## config.mk

```make
export PLATFORM = ihp-sg13g2
export DESIGN_NAME = random_logic
export DESIGN_NICKNAME = d
export VERILOG_FILES = /design/src/rtl/random_logic_pkg.sv /design/src/rtl/random_logic_sodet.sv /design/src/rtl/random_logic.sv
export SDC_FILE = /design/constraint.sdc
export NUM_CORES = 1
export LEC_CHECK = 0
export BUFFER_PORTS_ARGS = -buffer_cell sg13g2_buf_2
export CAP_MARGIN = 0
export CELL_PAD_IN_SITES_DETAIL_PLACEMENT = 1
export CELL_PAD_IN_SITES_GLOBAL_PLACEMENT = 1
export CORE_ASPECT_RATIO = 1.1
export CORE_MARGIN = 18
export CORE_UTILIZATION = 31
export CTS_CLUSTER_SIZE = 6
export DETAILED_ROUTE_END_ITERATION = 6
export GPL_ROUTABILITY_DRIVEN = 0
export PLACE_DENSITY = 0.8
export RECOVER_POWER = 50
export SLEW_MARGIN = 0
export SYNTH_ARGS = -nofsm -noshare
export SYNTH_HDL_FRONTEND = slang
export SYNTH_HIERARCHICAL = 1
export SYNTH_SLANG_ARGS = --single-unit
```

## constraint.sdc

```tcl
create_clock -name PHI0 -period 1.7 [get_ports PHI0]
set_clock_uncertainty 0.05 [all_clocks]
set_input_delay 0 -clock PHI0 [delete_from_list [all_inputs] [get_ports PHI0]]
set_output_delay 0 -clock PHI0 [all_outputs]
set_load 0.01 [all_outputs]
```

## src/rtl/random_logic_pkg.sv

```systemverilog
// random_logic_pkg: PLA line width, per-control decode masks and timing qualifiers.
package random_logic_pkg;
    localparam int DEC_W = 130;
    typedef logic [DEC_W-1:0] mask_t;
    typedef enum logic [2:0] {TQ_ANY, TQ_T0, TQ_T1, TQ_T5, TQ_T6} tq_e;
    typedef struct packed {
        mask_t m;
        tq_e   q;
    } ctl_t;
    function automatic mask_t ln(input int n);
        return mask_t'(1) << n;
    endfunction
    // T6 qualifies like T5 so BRK sequencing fires in either cycle
    function automatic logic fire(input ctl_t c, input mask_t d, input logic [3:0] t);
        logic q;
        q = (c.q == TQ_T0) ? t[0] : (c.q == TQ_T1) ? t[1] : (c.q == TQ_T5 || c.q == TQ_T6) ? |t[3:2] : 1'b1;
        return |(d & c.m) & q;
    endfunction
    localparam ctl_t C_Y_SB     = '{ln(0) | ln(1), TQ_ANY};
    localparam ctl_t C_X_SB     = '{ln(2) | ln(3), TQ_ANY};
    localparam ctl_t C_SB_Y     = '{ln(4), TQ_ANY};
    localparam ctl_t C_SB_X     = '{ln(5), TQ_ANY};
    localparam ctl_t C_S_SB     = '{ln(6), TQ_ANY};
    localparam ctl_t C_S_ADL    = '{ln(7), TQ_ANY};
    localparam ctl_t C_SB_S     = '{ln(8), TQ_ANY};
    localparam ctl_t C_S_S      = '{ln(9), TQ_ANY};
    localparam ctl_t C_AC_SB    = '{ln(10), TQ_ANY};
    localparam ctl_t C_AC_DB    = '{ln(11), TQ_ANY};
    localparam ctl_t C_SB_AC    = '{ln(12), TQ_ANY};
    localparam ctl_t C_SB_DB    = '{ln(13), TQ_ANY};
    localparam ctl_t C_SB_ADH   = '{ln(14), TQ_ANY};
    localparam ctl_t C_Z_ADH0   = '{ln(15), TQ_ANY};
    localparam ctl_t C_Z_ADH17  = '{ln(16), TQ_ANY};
    localparam ctl_t C_NDB_ADD  = '{ln(17), TQ_ANY};
    localparam ctl_t C_DB_ADD   = '{ln(18) | ln(101), TQ_ANY};
    localparam ctl_t C_Z_ADD    = '{ln(19), TQ_ANY};
    localparam ctl_t C_SB_ADD   = '{ln(20), TQ_ANY};
    localparam ctl_t C_ADL_ADD  = '{ln(21), TQ_ANY};
    localparam ctl_t C_ANDS     = '{ln(22), TQ_ANY};
    localparam ctl_t C_EORS     = '{ln(23), TQ_ANY};
    localparam ctl_t C_ORS      = '{ln(24), TQ_ANY};
    localparam ctl_t C_SRS      = '{ln(25), TQ_ANY};
    localparam ctl_t C_SUMS     = '{ln(26) | ln(27) | ln(28) | ln(101), TQ_ANY};
    localparam ctl_t C_ADD_SB7  = '{ln(29), TQ_ANY};
    localparam ctl_t C_ADD_SB06 = '{ln(30), TQ_ANY};
    localparam ctl_t C_ADD_ADL  = '{ln(31), TQ_ANY};
    localparam ctl_t C_CARRY    = '{ln(27) | ln(28), TQ_ANY};
    localparam ctl_t C_INC      = '{ln(32), TQ_ANY};
    localparam ctl_t C_ADC      = '{ln(27), TQ_ANY};
    localparam ctl_t C_SBC      = '{ln(28), TQ_ANY};
    localparam ctl_t C_PCL_DB   = '{ln(33), TQ_ANY};
    localparam ctl_t C_PCH_DB   = '{ln(34), TQ_ANY};
    localparam ctl_t C_ADL_PCL  = '{ln(35) | ln(98), TQ_ANY};
    localparam ctl_t C_ADH_PCH  = '{ln(36), TQ_ANY};
    localparam ctl_t C_PCL_ADL  = '{ln(37), TQ_ANY};
    localparam ctl_t C_PCH_ADH  = '{ln(38), TQ_ANY};
    localparam ctl_t C_DL_DB    = '{ln(40), TQ_ANY};
    localparam ctl_t C_ADH_ABH  = '{ln(41), TQ_ANY};
    localparam ctl_t C_ADL_ABL  = '{ln(42), TQ_ANY};
    localparam ctl_t C_DL_ADL   = '{ln(43), TQ_ANY};
    localparam ctl_t C_DL_ADH   = '{ln(44), TQ_ANY};
    localparam ctl_t C_P_DB     = '{ln(45), TQ_ANY};
    localparam ctl_t C_ACR_C    = '{ln(46), TQ_ANY};
    localparam ctl_t C_AVR_V    = '{ln(47), TQ_ANY};
    localparam ctl_t C_DBZ_Z    = '{ln(48), TQ_ANY};
    localparam ctl_t C_DB_N     = '{ln(49), TQ_ANY};
    localparam ctl_t C_DB_P     = '{ln(50), TQ_ANY};
    localparam ctl_t C_DB_C     = '{ln(51), TQ_ANY};
    localparam ctl_t C_DB_V     = '{ln(52), TQ_ANY};
    localparam ctl_t C_IR5_C    = '{ln(53), TQ_ANY};
    localparam ctl_t C_IR5_I    = '{ln(54), TQ_ANY};
    localparam ctl_t C_IR5_D    = '{ln(55), TQ_ANY};
    localparam ctl_t C_ZERO_V   = '{ln(56), TQ_ANY};
    localparam ctl_t C_BRK5     = '{ln(57), TQ_T5};
    localparam ctl_t C_BR2      = '{ln(58), TQ_T0};
endpackage

```

## src/rtl/random_logic_sodet.sv

```systemverilog
// random_logic_sodet: rising-edge detector for the set-overflow pin.
module random_logic_sodet (
    input  logic PHI0,
    input  logic RST,
    input  logic SO,
    output logic rise
);
    logic so_q;
    always_ff @(posedge PHI0 or posedge RST) begin
        if (RST) so_q <= 1'b0;
        else so_q <= SO;
    end
    assign rise = SO & ~so_q;
endmodule

```

## src/rtl/random_logic.sv

```systemverilog
// random_logic: registered random-control decode from PLA lines and timing flags.
module random_logic #(
    parameter int DEC_W = random_logic_pkg::DEC_W
) (
    input  logic             PHI0,
    input  logic             RST,
    input  logic [DEC_W-1:0] decoder,
    input  logic             T0, T1, T5, T6,
    input  logic             RDY, _ready,
    input  logic             BRK6E, Z_ADL0, SO, BRFW, ACRL2,
    input  logic             _C_OUT, _D_OUT,
    output logic             BRK5, BR2,
    output logic             Y_SB, X_SB, SB_Y, SB_X, S_SB, S_ADL, SB_S, S_S,
    output logic             AC_SB, AC_DB, SB_AC, SB_DB, SB_ADH, Z_ADH0, Z_ADH17,
    output logic             NDB_ADD, DB_ADD, Z_ADD, SB_ADD, ADL_ADD, ANDS, EORS, ORS, SRS, SUMS,
    output logic             ADD_SB7, ADD_SB06, ADD_ADL, _ADDC, _DAA, _DSA,
    output logic             PC_DB, _ADL_PCL, ADL_PCL, PCL_PCL, PCL_ADL, PCL_DB, ADH_PCH, PCH_PCH,
    output logic             PCH_ADH, PCH_DB, ADH_ABH, ADL_ABL, DL_ADL, DL_ADH, DL_DB,
    output logic             P_DB, ACR_C, AVR_V, DBZ_Z, DB_N, DB_P, DB_C, DB_V,
    output logic             IR5_C, IR5_I, IR5_D, ZERO_V, ONE_V
);
    import random_logic_pkg::*;
    mask_t      d;
    logic [3:0] t;
    logic       run, so_rise;
    logic [4:0] alu_raw, alu_sel;
    assign d = mask_t'(decoder);
    assign t = {T6, T5, T1, T0};
    assign run = RDY & ~_ready;
    assign alu_raw = {fire(C_SRS, d, t), fire(C_ORS, d, t), fire(C_EORS, d, t), fire(C_ANDS, d, t), fire(C_SUMS, d, t)};
    // keep only the lowest set bit; SUMS sits at bit 0 so it outranks the logic ops
    assign alu_sel = alu_raw & (~alu_raw + 5'd1);
    assign PCL_PCL = ~ADL_PCL;
    assign _ADL_PCL = ~ADL_PCL;
    assign PCH_PCH = ~ADH_PCH;
    assign PC_DB = PCL_DB | PCH_DB;
    random_logic_sodet u_sodet (.PHI0(PHI0), .RST(RST), .SO(SO), .rise(so_rise));
    always_ff @(posedge PHI0 or posedge RST) begin
        if (RST) begin
            {BRK5, BR2, Y_SB, X_SB, SB_Y, SB_X, S_SB, S_ADL, SB_S, S_S, AC_SB, AC_DB, SB_AC, SB_DB,
             SB_ADH, Z_ADH0, Z_ADH17, NDB_ADD, DB_ADD, Z_ADD, SB_ADD, ADL_ADD, ANDS, EORS, ORS, SRS,
             SUMS, ADD_SB7, ADD_SB06, ADD_ADL, ADL_PCL, PCL_ADL, PCL_DB, ADH_PCH, PCH_ADH, PCH_DB,
             DL_ADL, DL_ADH, DL_DB, P_DB, ACR_C, AVR_V, DBZ_Z, DB_N, DB_P, DB_C, DB_V, IR5_C, IR5_I,
             IR5_D, ZERO_V, ONE_V} <= '0;
            {ADH_ABH, ADL_ABL, _ADDC, _DAA, _DSA} <= '1;
        end else if (run) begin
            BRK5     <= fire(C_BRK5, d, t);
            BR2      <= fire(C_BR2, d, t);
            Y_SB     <= fire(C_Y_SB, d, t);
            X_SB     <= fire(C_X_SB, d, t);
            SB_Y     <= fire(C_SB_Y, d, t);
            SB_X     <= fire(C_SB_X, d, t);
            S_SB     <= fire(C_S_SB, d, t);
            S_ADL    <= fire(C_S_ADL, d, t);
            SB_S     <= fire(C_SB_S, d, t);
            S_S      <= fire(C_S_S, d, t);
            AC_SB    <= fire(C_AC_SB, d, t);
            AC_DB    <= fire(C_AC_DB, d, t);
            SB_AC    <= fire(C_SB_AC, d, t);
            SB_DB    <= fire(C_SB_DB, d, t);
            SB_ADH   <= fire(C_SB_ADH, d, t);
            Z_ADH0   <= fire(C_Z_ADH0, d, t) | Z_ADL0;
            Z_ADH17  <= fire(C_Z_ADH17, d, t);
            NDB_ADD  <= fire(C_NDB_ADD, d, t);
            DB_ADD   <= fire(C_DB_ADD, d, t);
            Z_ADD    <= fire(C_Z_ADD, d, t);
            SB_ADD   <= fire(C_SB_ADD, d, t);
            ADL_ADD  <= fire(C_ADL_ADD, d, t);
            {SUMS, ANDS, EORS, ORS, SRS} <= {alu_sel[0], alu_sel[1], alu_sel[2], alu_sel[3], alu_sel[4]};
            ADD_SB7  <= fire(C_ADD_SB7, d, t);
            ADD_SB06 <= fire(C_ADD_SB06, d, t);
            ADD_ADL  <= fire(C_ADD_ADL, d, t);
            _ADDC    <= ~((fire(C_CARRY, d, t) & ~_C_OUT) | fire(C_INC, d, t));
            _DAA     <= ~(fire(C_ADC, d, t) & ~_D_OUT);
            _DSA     <= ~(fire(C_SBC, d, t) & ~_D_OUT);
            ADL_PCL  <= fire(C_ADL_PCL, d, t) & ~T1;
            ADH_PCH  <= (fire(C_ADH_PCH, d, t) & ~T1) | (BR2 & ~BRFW & ACRL2);
            PCL_ADL  <= fire(C_PCL_ADL, d, t);
            PCL_DB   <= fire(C_PCL_DB, d, t);
            PCH_ADH  <= fire(C_PCH_ADH, d, t);
            PCH_DB   <= fire(C_PCH_DB, d, t);
            ADH_ABH  <= ~fire(C_ADH_ABH, d, t);
            ADL_ABL  <= ~fire(C_ADL_ABL, d, t);
            DL_ADL   <= fire(C_DL_ADL, d, t) | BRK6E;
            DL_ADH   <= fire(C_DL_ADH, d, t) | BRK6E;
            DL_DB    <= fire(C_DL_DB, d, t) | T1;
            P_DB     <= fire(C_P_DB, d, t);
            ACR_C    <= fire(C_ACR_C, d, t);
            AVR_V    <= fire(C_AVR_V, d, t) & ~so_rise;
            DBZ_Z    <= fire(C_DBZ_Z, d, t);
            DB_N     <= fire(C_DB_N, d, t);
            DB_P     <= fire(C_DB_P, d, t);
            DB_C     <= fire(C_DB_C, d, t);
            DB_V     <= fire(C_DB_V, d, t);
            IR5_C    <= fire(C_IR5_C, d, t);
            IR5_I    <= fire(C_IR5_I, d, t);
            IR5_D    <= fire(C_IR5_D, d, t);
            ZERO_V   <= fire(C_ZERO_V, d, t) & ~so_rise;
            ONE_V    <= so_rise;
        end else begin
            ADH_ABH <= 1'b1;
            ADL_ABL <= 1'b1;
        end
    end
endmodule

```

Word-level counts from Yosys, hierarchy flattened
Index checks and enable logic that the tools add are counted.
{"block": "op_classes", "bitwise": 36, "n_addsub": 1, "n_reduce_logical": 7, "mux": 2}
{"cell": "inverter 1 bit", "n": 14}
{"cell": "bitwise AND 1 bit", "n": 13}
{"cell": "OR reduction 2 bit", "n": 6}
{"cell": "bitwise OR 1 bit", "n": 7}
{"cell": "adder 5 x 1 -> 5 bit (second input constant)", "n": 1}
{"cell": "bitwise AND 5 bit", "n": 1}
{"cell": "inverter 5 bit", "n": 1}
{"cell": "OR reduction 4 bit", "n": 1}
{"cell": "2-to-1 mux 1 bit", "n": 2}
{"block": "word_totals", "output_inout_bits": 61, "reg_bits": 58, "wordCells": 104, "inputBits": 145}

Longest topological paths before layout
Gate-level depths: netlist (run 1).
{"block": "depth", "depth_word": 4, "ltp_mapped": 5, "depth_no_buf": 3}

Cells and area by module
Netlist (run 1), hierarchy kept.
{"module": "random_logic", "n_inst": 1, "area_each_um2": 4189.4, "cells_each": 179, "seq_area_each_um2": 2792.4}
{"module": "random_logic_sodet", "n_inst": 1, "area_each_um2": 67.1, "cells_each": 3, "seq_area_each_um2": 49.0}

Worst setup path before layout (run 1)
OpenSTA, ideal clock, no wires.
{"block": "synth_path", "path_kind": "input-to-reg", "start": "input port _ready", "end": "register SRS", "required_ns": 1.522, "path_buffers": 1, "setup_ns": 0.128, "arrival_time_ns": 0.462, "setup_slack_ns": 1.060, "stages": 4, "path_cell_list": "nand2b_1 > buf_4 > or4_1 > o21ai_1"}
{"block": "synth_between", "elab_chain_len": 2}
{"item": "start: declaration", "line": "random_logic.sv:9", "rtl": "input logic RDY, _ready,"}
{"item": "inverter 1 bit", "line": "random_logic.sv:29", "rtl": "assign run = RDY & ~_ready;"}
{"item": "bitwise AND 1 bit", "line": "random_logic.sv:29"}
{"item": "end signal: assignment", "line": "random_logic.sv:69", "rtl": "{SUMS, ANDS, EORS, ORS, SRS} <= {alu_sel[0], alu_sel[1], alu_sel[2], alu_sel[3], alu_sel[4]};"}
{"item": "end: declaration", "line": "random_logic.sv:15", "rtl": "output logic NDB_ADD, DB_ADD, Z_ADD, SB_ADD, ADL_ADD, ANDS, EORS, ORS, SRS, SUMS,"}
No other way between the ends.
A chain may end at the register's enable or synchronous reset.

Final worst setup path (run 1)
{"block": "layout_path", "start": "input port decoder[23]", "end": "register SRS"}
{"block": "layout_between", "elab_chain_len": 3}
{"item": "start: declaration", "line": "random_logic.sv:7", "rtl": "input logic [DEC_W-1:0] decoder,"}
{"item": "inverter 5 bit", "line": "random_logic.sv:32", "rtl": "assign alu_sel = alu_raw & (~alu_raw + 5'd1);"}
{"item": "adder 5 x 1 -> 5 bit", "line": "random_logic.sv:32"}
{"item": "bitwise AND 5 bit", "line": "random_logic.sv:32"}
No other way between the ends.

==> impl_metrics.py, run 1 <==
metrics = {
    "routing": {
        "wl_metal2_um": 8030,
        "antenna_violating_nets_post_route": 0,
        "route.detailed.wl_per_inst_um": 30.8,
        "wl_metal4_um": 268,
        "detailed_route_via_count": 2185,
        "routed_wirelength_um": 13200,
        "route.metal3.wl_um": 4930,
        "drtPass1Iterations": 5,
        "route.detailed.drc": 0,
        "detail_route.iter0.violations": 122,
        "routed_via_density": 5.08,
    },
    "pwr": {
        "vdd_ir_drop_max_mv": 9.67,
        "pwr-share-comb_pct": 13.8,
        "finalPower_w": 0.00370,
        "power_switching_share_pct": 17.8,
        "pwr_density_cell_mw_per_mm2": 517,
        "p_switching_w": 0.000659,
        "power_frac_clock_pct": 30.0,
        "power.internal_w": 0.00304,
        "power.leakage_nw": 423,
        "power.sequential.fraction_pct": 56.3,
    },
    "timing": {
        "finalHoldWorstSlack_ps": 70.5,
        "setup_tns_ps": 0,
        "setup_violations": 0,
        "slew_headroom_pct": 90.9,
        "fanout_violations": 1,
        "tightest_slew_ps": 228,
        "final.min_clock_period_ps": 1300,
        "hold_violations": 0,
        "unrepaired_setup_endpoints_after_global_routing": "false",
        "final-max-slew-violation-count": 0,
        "achievable-frequency_mhz": 770,
        "fin_ws_ps": 401,
        "final_min_period_over_clock_period_pct": 76.4,
    },
    "cts": {
        "cts_tree": "built",
        "clk_transition_reported_paths_ps": 30,
        "numCtsBuffers": 17,
        "cts-root-buf": "buf_4",
        "clock_sinks": 58,
        "clkLatencyLatePin_ps": 320,
        "ctsLongestPathBuffers": 2,
        "clock_tree.htree_level_count": 4,
    },
    "worst_setup_path": {
        "regToRegStartpoint": "BR2$_DFFE_PP0P_",
        "worst_setup_sp_type": "input port",
        "path_delay_family": "buffers and inverters",
        "required_ps": 1860,
        "cp.arrival_ps": 1460,
        "path_cells": "dlygate4sd3_1 > buf_2 > inv_1 > nand3_1 > dlygate4sd3_1 > o21ai_1 > dlygate4sd3_1",
        "critical_path.endpoint_type": "register",
        "cp_slowest_cell": "dlygate4sd3_1",
        "cpPeakStageDelay_ps": 410,
        "crit_path_category": "input port to register",
        "crit_path_max_fo": 3,
        "cpMostUsedCell": "dlygate4sd3_1",
        "timing.critical_path.buf_inv": 5,
        "r2r-end": "ADH_PCH$_DFFE_PP0P_",
        "reg2reg_slack_ps": 730,
        "r2r_cells": 3,
    },
    "final_layout": {
        "final_nets": 571,
        "num-fill-cells": 862,
        "n_antenna_cell": 0,
        "syn_to_final_growth_pct": 68.1,
        "fin_util_pct": 53.1,
        "final_layout_size_suffix_gt1_share_pct": 26.7,
    },
    "synth": {
        "synth.area.mux_share_pct": 14.5,
        "synth_nets": 327,
        "synth.lib_cells_used.distinct": 21,
        "synth_seq_area_share_pct": 66.8,
        "synthSimpleGateAreaFrac_pct": 5.88,
        "syn-cell-area_mm2": 0.00426,
        "synth.ff_latch_count": 58,
        "synth_common_cells": "58 x dfrbpq_1, 34 x mux2_1, 27 x o21ai_1",
        "post_synth_main_area_contributors": "dfrbpq_1 67%, mux2_1 14%, o21ai_1 5.8%, inv_1 2.8%, buf_8 1.7%",
        "synth_area_leader_cell": "dfrbpq_1",
        "synth_warnings": 4,
        "synth.most_common_cell": "dfrbpq_1",
        "syn_inst": 182,
        "postSynth.topFlopCell": "dfrbpq_1",
        "syn_area_per_cell_um2": 23.4,
        "synthDominantCellAreaShare_pct": 66.8,
        "synth-compound-area-share_pct": 7.03,
        "post_synth_xor_area_fraction_pct": 0,
        "synth_comb_area_leader": "multiplexers",
    },
    "min_path": {
        "min_path_type": "input port to register",
        "min-delay-start": "_ready",
        "holdPathEnd": "DB_C$_DFFE_PP0P_",
        "worstHoldPathCells": 4,
    },
    "floorplanning": {
        "well_tap_count": 0,
        "io_pins": 206,
        "die-height_um": 159,
        "core-area_mm2": 0.0135,
        "fp.dieW_um": 148,
        "start_util_pct": 31.6,
        "row_count": 32,
        "full_die_area_mm2": 0.0235,
    },
    "placement": {
        "hpwl_um": 8500,
        "port_buffers": 135,
        "detailedPlace.worstSlack_ps": 647,
    },
    "job": {
        "drv_cap": 0,
    },
    "global_route": {
        "globalRoute.totalOverflow": 0,
        "first_global_vias": 2435,
        "grt_pass1_wl_um": 19700,
        "grt_antenna_before_repair": 0,
        "grt_start_max_net_pins": 17,
        "grt.total_usage_pct": 7.83,
    },
    "run_status": {
        "violated_checks": "max-fanout violations",
        "run_status": "finished with violations",
    },
}
-- routing by layer --
| metal | vias up | global-route usage [%] | part of all wire [%] |
|---|---|---|---|
| Metal3 | 34 | 10.2 | 37 |
| Metal5 | - | 0 | 0 |
| Metal4 | 0 | 0 | 2.0 |
| Metal2 | 1001 | 22.4 | 61 |
| Metal1 | 1150 | - | - |
-- placed cells by master, fill, tap and decap left out, types with 3 or more instances in the layout --
| master | count |
|---|---|
| buf_8 | 16 |
| nand2b_1 | 3 |
| dlygate4sd3_1 | 81 |
| mux2_1 | 34 |
| buf_1 | 55 |
| nand2_1 | 9 |
| and2_1 | 3 |
| or2_1 | 3 |
| inv_1 | 28 |
| dfrbpq_1 | 58 |
| a21oi_1 | 3 |
| o21ai_1 | 27 |
| nor2b_1 | 3 |
| buf_2 | 98 |
-- kinds of logic after synthesis --
logic type             after synthesis
buffers and inverters               31
AOI/OAI and AO/OA                   32
DFF                                 58
and+or+nand+nor                     27
muxes                               34
-- worst max-delay path by stage --
stage | slack, ps | from | cells after the start | end
after floorplan | 440 | RST | 1 | ACR_C$_DFFE_PP0P_
after global placement | 680 | RDY | 5 | SB_X$_DFFE_PP0P_
after detailed placement | 650 | RDY | 5 | IR5_I$_DFFE_PP0P_
after CTS | 480 | decoder[23] | 7 | SRS$_DFFE_PP0P_
after global routing | 360 | decoder[23] | 7 | SRS$_DFFE_PP0P_
final | 400 | decoder[23] | 7 | SRS$_DFFE_PP0P_
-- through the flow --
step	std cells	area, um^2
2_1_floorplan	182	4260
3_3_place_gp	326	5490
3_5_place_dp	326	5490
4_1_cts	430	7240
5_1_grt	430	7160
6_report	430	7160
-- worst min-delay path, cell delays in order --
cell and delay [ps]:
buf_2 60, nor2b_1 80, buf_1 130, mux2_1 110
-- power groups by stage --
stage	combinational [W]	clock [W]	sequential [W]
after floorplan	0.000151	0	0.00212
after global placement	0.000405	0	0.00209
after detailed placement	0.000414	0	0.00210
after CTS	0.000526	0.00114	0.00208
after global routing	0.000553	0.00121	0.00210
final	0.000509	0.00111	0.00208
-- layout make-up --
| class | count | area, um^2 | area share, % |
|---|---|---|---|
| Multi-Input combinational cell | 93 | 1160 | 16.2 |
| Sequential cell | 58 | 2840 | 39.7 |
| Inverter | 22 | 120 | 1.67 |
| Timing Repair Buffer | 234 | 2610 | 36.5 |
| Clock inverter | 6 | 32.7 | 0.456 |
| Clock buffer | 17 | 392 | 5.48 |
-- what timing repair did --
item | CTS | global route
setup buffers | 0 | 0
hold buffers | 81 | 0
endpoints found under the hold margin | 59 | 0
gates resized for setup | 0 | 0
setup endpoints to repair | 0 | 0
Power figures use the tool's default switching activity.
==> inputs of run 2 (changes only) <==
--- a/config.mk
+++ b/config.mk
@@ -5,6 +5,7 @@
 export SDC_FILE = /design/constraint.sdc
 export NUM_CORES = 1
 export LEC_CHECK = 0
+export ABC_AREA = 1
 export BUFFER_PORTS_ARGS = -buffer_cell sg13g2_buf_2
 export CAP_MARGIN = 0
 export CELL_PAD_IN_SITES_DETAIL_PLACEMENT = 1
==> constraint.sdc (replaced) <==
create_clock -name PHI0 -period 1.31 [get_ports PHI0]
set_clock_uncertainty 0.05 [all_clocks]
set_input_delay 0 -clock PHI0 [delete_from_list [all_inputs] [get_ports PHI0]]
set_output_delay 0 -clock PHI0 [all_outputs]
set_load 0.01 [all_outputs]
==> run 2 against run 1 <==
The flow finishes with violations (negative hold slack, max-fanout violations). Sequential share of layout area down 0.68 points. Design area grew 1.7%. Register-to-register slack got worse by 470 ps. Count of clock-buffer cells in the layout is the same. Critical path depth increased by 3. Power rose by 29%. Cell count up 6.0%. Largest cell class unchanged.
==> impl_metrics.py, run 2 <==
metrics = {
    "run_status": {
        "run_status": "finished with violations",
        "violated_checks": "negative hold slack, max-fanout violations",
    },
    "worst_setup_path": {
        "r2r-end": "ADH_PCH$_DFFE_PP0P_",
        "worstSetupEndpoint": "DL_DB$_DFFE_PP0P_",
        "r2r_cells": 5,
        "crit_path_category": "input port to register",
        "required_ps": 1460,
        "cp.arrival_ps": 1390,
        "reg2reg_slack_ps": 260,
        "worst_setup_sp_type": "input port",
        "crit_path_max_fo": 7,
        "regToRegStartpoint": "BR2$_DFFE_PP0P_",
        "worstSetupStartpoint": "RDY",
        "critical_path.endpoint_type": "register",
    },
    "timing": {
        "setup_violations": 0,
        "unrepaired_setup_endpoints_after_global_routing": "false",
        "final.min_clock_period_ps": 1240,
        "hold_violations": 1,
        "finalHoldWorstSlack_ps": -27.0,
        "final_min_period_over_clock_period_pct": 94.7,
        "achievable-frequency_mhz": 806,
        "setup_tns_ps": 0,
        "tightest_slew_ps": 208,
        "fanout_violations": 1,
        "final-max-slew-violation-count": 0,
        "fin_ws_ps": 69.0,
        "slew_headroom_pct": 91.7,
    },
    "cts": {
        "ctsLongestPathBuffers": 2,
        "clk_transition_reported_paths_ps": 30,
        "numCtsBuffers": 17,
        "number_of_post_cts_setup_repair_buffers": 0,
        "cts-root-buf": "buf_4",
        "cts_tree": "built",
        "clock_tree.htree_level_count": 4,
        "clock_sinks": 58,
        "clkLatencyLatePin_ps": 320,
    },
    "final_layout": {
        "leading_cell_types_in_the_layout_fill_and_taps_excluded": "84 x dlygate4sd3_1, 80 x buf_2, 78 x buf_1",
        "n_antenna_cell": 0,
        "final_nets": 597,
        "final_layout_size_suffix_gt1_share_pct": 22.6,
        "finalNonFillerCells": 456,
        "fin_util_pct": 53.8,
        "mostFrequentLayoutCell": "dlygate4sd3_1",
        "post-route-cell-area_mm2": 0.00728,
        "syn_to_final_growth_pct": 69.2,
    },
    "global_route": {
        "grt.total_usage_pct": 7.82,
        "grt_start_max_net_pins": 17,
        "globalRoute.totalOverflow": 0,
        "first_global_vias": 2550,
        "grt_pass1_wl_um": 19900,
        "grt_antenna_before_repair": 0,
    },
    "synth": {
        "synth_common_cells": "58 x dfrbpq_1, 33 x mux2_1, 27 x inv_1",
        "syn-cell-area_mm2": 0.00430,
        "synthDominantCellAreaShare_pct": 66.0,
        "syn_area_per_cell_um2": 21.6,
        "synth_nets": 344,
        "synth_area_leader_cell": "dfrbpq_1",
        "post_synth_main_area_contributors": "dfrbpq_1 66%, mux2_1 14%, o21ai_1 4.2%, nand2_1 4.0%, inv_1 3.4%",
        "synth.lib_cells_used.distinct": 19,
        "synth_seq_area_share_pct": 66.0,
        "synth.most_common_cell": "dfrbpq_1",
        "synth_warnings": 4,
        "postSynth.topFlopCell": "dfrbpq_1",
        "synth.ff_latch_count": 58,
        "syn_inst": 199,
    },
    "routing": {
        "antenna_violating_nets_post_route": 0,
        "route.detailed.drc": 0,
        "routed_via_density": 5.00,
        "route.detailed.wl_per_inst_um": 28.8,
        "detailed_route_via_count": 2278,
        "drtPass1Iterations": 4,
        "detail_route.iter0.violations": 96,
        "routed_wirelength_um": 13200,
    },
    "floorplanning": {
        "well_tap_count": 0,
        "io_pins": 206,
        "core-area_mm2": 0.0135,
        "row_count": 32,
        "die-height_um": 160,
        "start_util_pct": 31.8,
        "full_die_area_mm2": 0.0237,
        "fp.dieW_um": 148,
    },
    "placement": {
        "dpl_cell_area_mm2": 0.00561,
        "hpwl_um": 8600,
        "numPlacedInstances": 349,
        "port_buffers": 135,
        "detailedPlace.worstSlack_ps": 435,
    },
    "pwr": {
        "power.leakage_nw": 409,
        "vdd_ir_drop_max_mv": 8.61,
        "pwr_density_cell_mw_per_mm2": 657,
    },
    "job": {
        "drv_cap": 0,
    },
    "min_path": {
        "min_path_type": "input port to register",
    },
}
run 2: changes by cell type after synthesis, moves of 2 or more:
cell,before,now
inv_2,0,2
nand3b_1,2,0
and2_1,3,0
nand2_1,9,24
nand3_1,2,4
nand2b_1,3,1
o21ai_1,27,20
nor2_2,0,2
nor2_1,0,10
inv_1,22,27
run 2: how the worst min path moves through the flow:
| stage | slack [ps] | start | cells past startpoint | end |
|---|---|---|---|---|
| 2_1_floorplan | -20 | SO | 0 | u_sodet/so_q$_DFF_PP0_ |
| 3_3_place_gp | 50 | SO | 1 | u_sodet/so_q$_DFF_PP0_ |
| 3_5_place_dp | 50 | SO | 1 | u_sodet/so_q$_DFF_PP0_ |
| 4_1_cts | 9 | _ready | 5 | ONE_V$_DFFE_PP0P_ |
| 5_1_grt | 20 | decoder[101] | 6 | SRS$_DFFE_PP0P_ |
| 6_report | -30 | decoder[101] | 6 | SRS$_DFFE_PP0P_ |
run 2: report_power, final:
part / switching (W) / internal (W) / total, W
registers: 0.0000720 / 0.00262 / 0.00270
logic: 0.000273 / 0.000377 / 0.000651
clock network: 0.000505 / 0.000930 / 0.00143
total: 0.000850 / 0.00393 / 0.00478
run 2: per-layer routing:
metal	wire length (um)	vias to the layer above	track usage, %
Metal4	166	0	0
Metal2	8300	1056	22.4
Metal1	-	1204	-
Metal5	0	-	0
Metal3	4690	18	10.2
run 2: timing repair:
action,in CTS,in global routing
resized for setup,0,2
hold buffers,84,1
endpoints found under the hold margin,59,1
endpoints found under the setup margin,0,6
run 2: final cells by class:
type	count	area [um^2]
inverters	29	161
clock inverters	6	32.7
fillers	901	6250
clock buffers	17	392
multi-input cells	104	1190
repair buffers	242	2660
flip-flops and latches	58	2840
run 2: worst max-delay path: stages:
cell and delay, ps:
dlygate4sd3_1 360, buf_2 90, inv_1 40, nor2_2 70
buf_2 130, buf_1 120, nand2_1 80, nor2_1 80
dlygate4sd3_1 390, a21oi_1 40
run 2: stage by stage:
| stage | hold slack (ps) | power (W) |
|---|---|---|
| final | -27.0 | 0.00478 |
| after global routing | 17.2 | 0.00499 |
| after CTS | 9.23 | 0.00486 |
| after detailed placement | 54.2 | 0.00325 |
| after global placement | 53.0 | 0.00324 |
| after floorplan | -17.8 | 0.00294 |
run 2: kinds of logic (layout without fill, tap and decap cells):
| logic type | count (synthesis) | in the layout | share of synthesized area (%) |
|---|---|---|---|
| compound gates | 24 | 24 | 5.06 |
| buf+inv | 37 | 294 | 6.32 |
| flops | 58 | 58 | 66.0 |
| mux | 33 | 33 | 13.9 |
| simple gates | 47 | 47 | 8.68 |
==> inputs of run 3 (changes only) <==
==> constraint.sdc (replaced) <==
create_clock -name PHI0 -period 1.3 [get_ports PHI0]
set_clock_uncertainty 0.05 [all_clocks]
set_input_delay 0 -clock PHI0 [delete_from_list [all_inputs] [get_ports PHI0]]
set_output_delay 0 -clock PHI0 [all_outputs]
set_load 0.01 [all_outputs]
==> run 3 against run 2 <==
Core utilization decreased by 0.054 points. Highest routed layer unchanged. Largest power group unchanged. The flow still finishes with violations (negative hold slack, max-fanout violations). Critical path type unchanged. Sequential share of layout area about the same. Critical endpoint unchanged. Count of clock-buffer cells in the layout unchanged.
==> impl_metrics.py, run 3 (same netlist as run 2, synthesis figures left out) <==
metrics = {
    "floorplanning": {
        "fp.dieW_um": 148,
        "row_count": 32,
        "io_pins": 206,
        "core-area_mm2": 0.0135,
        "start_util_pct": 31.8,
        "full_die_area_mm2": 0.0237,
        "well_tap_count": 0,
        "die-height_um": 160,
    },
    "routing": {
        "detail_route.iter0.violations": 110,
        "routed_via_density": 5.11,
        "wl_metal2_um": 8510,
        "drtPass1Iterations": 4,
        "topRoutingLayerUsed": "Metal4",
        "wl_metal4_um": 210,
        "route.metal3.wl_um": 4850,
        "route.detailed.wl_per_inst_um": 29.9,
        "routed_wirelength_um": 13600,
        "route.detailed.drc": 0,
        "antenna_violating_nets_post_route": 0,
        "detailed_route_via_count": 2322,
    },
    "cts": {
        "clkLatencyLatePin_ps": 330,
        "ctsLongestPathBuffers": 2,
        "clock_sinks": 58,
        "cts_tree": "built",
        "clock_tree.htree_level_count": 4,
        "numCtsBuffers": 17,
        "clk_transition_reported_paths_ps": 30,
        "cts-root-buf": "buf_4",
    },
    "worst_setup_path": {
        "path_depth": 10,
        "critical_path.endpoint_type": "register",
        "cpPeakStageDelay_ps": 390,
        "r2r_cells": 5,
        "cp.arrival_ps": 1390,
        "regToRegStartpoint": "BR2$_DFFE_PP0P_",
        "required_ps": 1450,
        "worst_setup_sp_type": "input port",
        "crit_path_category": "input port to register",
        "timing.critical_path.buf_inv": 6,
        "path_delay_family": "buffers and inverters",
        "crit_path_max_fo": 7,
        "path_cells": "dlygate4sd3_1 > buf_2 > inv_1 > nor2_2 > buf_4 > buf_1 > nand2_1 > nor2_1 > dlygate4sd3_1 > a21oi_1",
        "cp_slowest_cell": "dlygate4sd3_1",
        "worstSetupStartpoint": "RDY",
        "cpMostUsedCell": "dlygate4sd3_1",
        "reg2reg_slack_ps": 310,
    },
    "global_route": {
        "grt_pass1_wl_um": 20500,
        "grt.total_usage_pct": 8.11,
        "first_global_vias": 2571,
        "grt_antenna_before_repair": 0,
        "globalRoute.totalOverflow": 0,
        "grt_start_max_net_pins": 17,
    },
    "timing": {
        "setup_violations": 0,
        "final.min_clock_period_ps": 1240,
        "final-max-slew-violation-count": 0,
        "setup_tns_ps": 0,
        "fanout_violations": 1,
        "finalHoldWorstSlack_ps": -43.6,
        "final_min_period_over_clock_period_pct": 95.1,
        "slew_headroom_pct": 89.7,
        "achievable-frequency_mhz": 809,
        "hold_violations": 1,
        "tightest_slew_ps": 258,
        "unrepaired_setup_endpoints_after_global_routing": "false",
    },
    "pwr": {
        "pwr-share-comb_pct": 13.8,
        "vdd_ir_drop_max_mv": 8.96,
        "pwr_density_cell_mw_per_mm2": 666,
        "finalPower_w": 0.00484,
        "power_switching_share_pct": 18.1,
        "power.internal_w": 0.00397,
        "power.leakage_nw": 411,
        "power.sequential.fraction_pct": 56.1,
        "power_frac_clock_pct": 30.1,
        "p_switching_w": 0.000877,
    },
    "placement": {
        "port_buffers": 135,
        "numPlacedInstances": 347,
        "hpwl_um": 8620,
    },
    "run_status": {
        "run_status": "finished with violations",
        "violated_checks": "negative hold slack, max-fanout violations",
    },
    "min_path": {
        "worstHoldPathCells": 6,
        "min-delay-start": "decoder[101]",
        "min_path_type": "input port to register",
    },
    "final_layout": {
        "n_antenna_cell": 0,
        "final_layout_size_suffix_gt1_share_pct": 22.2,
        "finalNonFillerCells": 454,
        "num-fill-cells": 895,
        "syn_to_final_growth_pct": 69.0,
        "mostFrequentLayoutCell": "dlygate4sd3_1",
        "leading_cell_types_in_the_layout_fill_and_taps_excluded": "84 x dlygate4sd3_1, 78 x buf_1, 76 x buf_2",
        "final_nets": 595,
    },
    "job": {
        "drv_cap": 0,
    },
}
## run 3: cell types whose count changed in the layout (fill, tap and decap cells not counted)
cell | before | now
buf_2 | 80 | 76
buf_4 | 1 | 3
## run 3: cell type report
type	count	area, um^2	share of cell area [%]
clock buffers	17	392	5.39
clock inverters	6	32.7	0.449
inverters	29	161	2.22
multi-input cells	104	1190	16.4
flip-flops and latches	58	2840	39.1
repair buffers	240	2660	36.5
## run 3: final timing paths
path	endpoint
min in group asynchronous	u_sodet/so_q$_DFF_PP0_
max in group asynchronous	_ADDC$_DFFE_PP1P_
max reg2reg	ADH_PCH$_DFFE_PP0P_
min	SRS$_DFFE_PP0P_
min reg2reg	ONE_V$_DFFE_PP0P_
max	DL_DB$_DFFE_PP0P_
## run 3: per-layer routing
metal	track usage [%]	vias up
Metal5	0	-
Metal4	0.115	0
Metal3	10.2	24
Metal2	23.6	1107
Metal1	-	1191
## run 3: tightest hold or removal path, delay by kind of cell
kind,cells,cell delay [ps]
buffers and inverters,1,60
AND/OR/NAND/NOR,5,240
## run 3: timing repair
action                                  in CTS  in global routing
resized for setup                            0                  4
setup buffers                                0                  0
endpoints found under the setup margin       0                  8
hold buffers                                84                  1
hold endpoints to repair                    61                  4
## run 3: power by group through the flow
stage / Clock (W) / Combinational (W) / Sequential, W
2_1_floorplan: 0 / 0.000195 / 0.00277
3_3_place_gp: 0 / 0.000530 / 0.00273
3_5_place_dp: 0 / 0.000545 / 0.00273
4_1_cts: 0.00150 / 0.000700 / 0.00272
5_1_grt: 0.00158 / 0.000730 / 0.00273
6_report: 0.00146 / 0.000670 / 0.00272
## run 3: metrics by stage
stage	cell area (um^2)	worst slack, ps	utilization [%]
floorplan	4300	42.9	-
global placement	5580	377	41.3
detailed placement	5590	348	41.3
CTS	7390	15.7	54.6
global route	7270	4.29	53.8
finish	7270	63.2	53.8
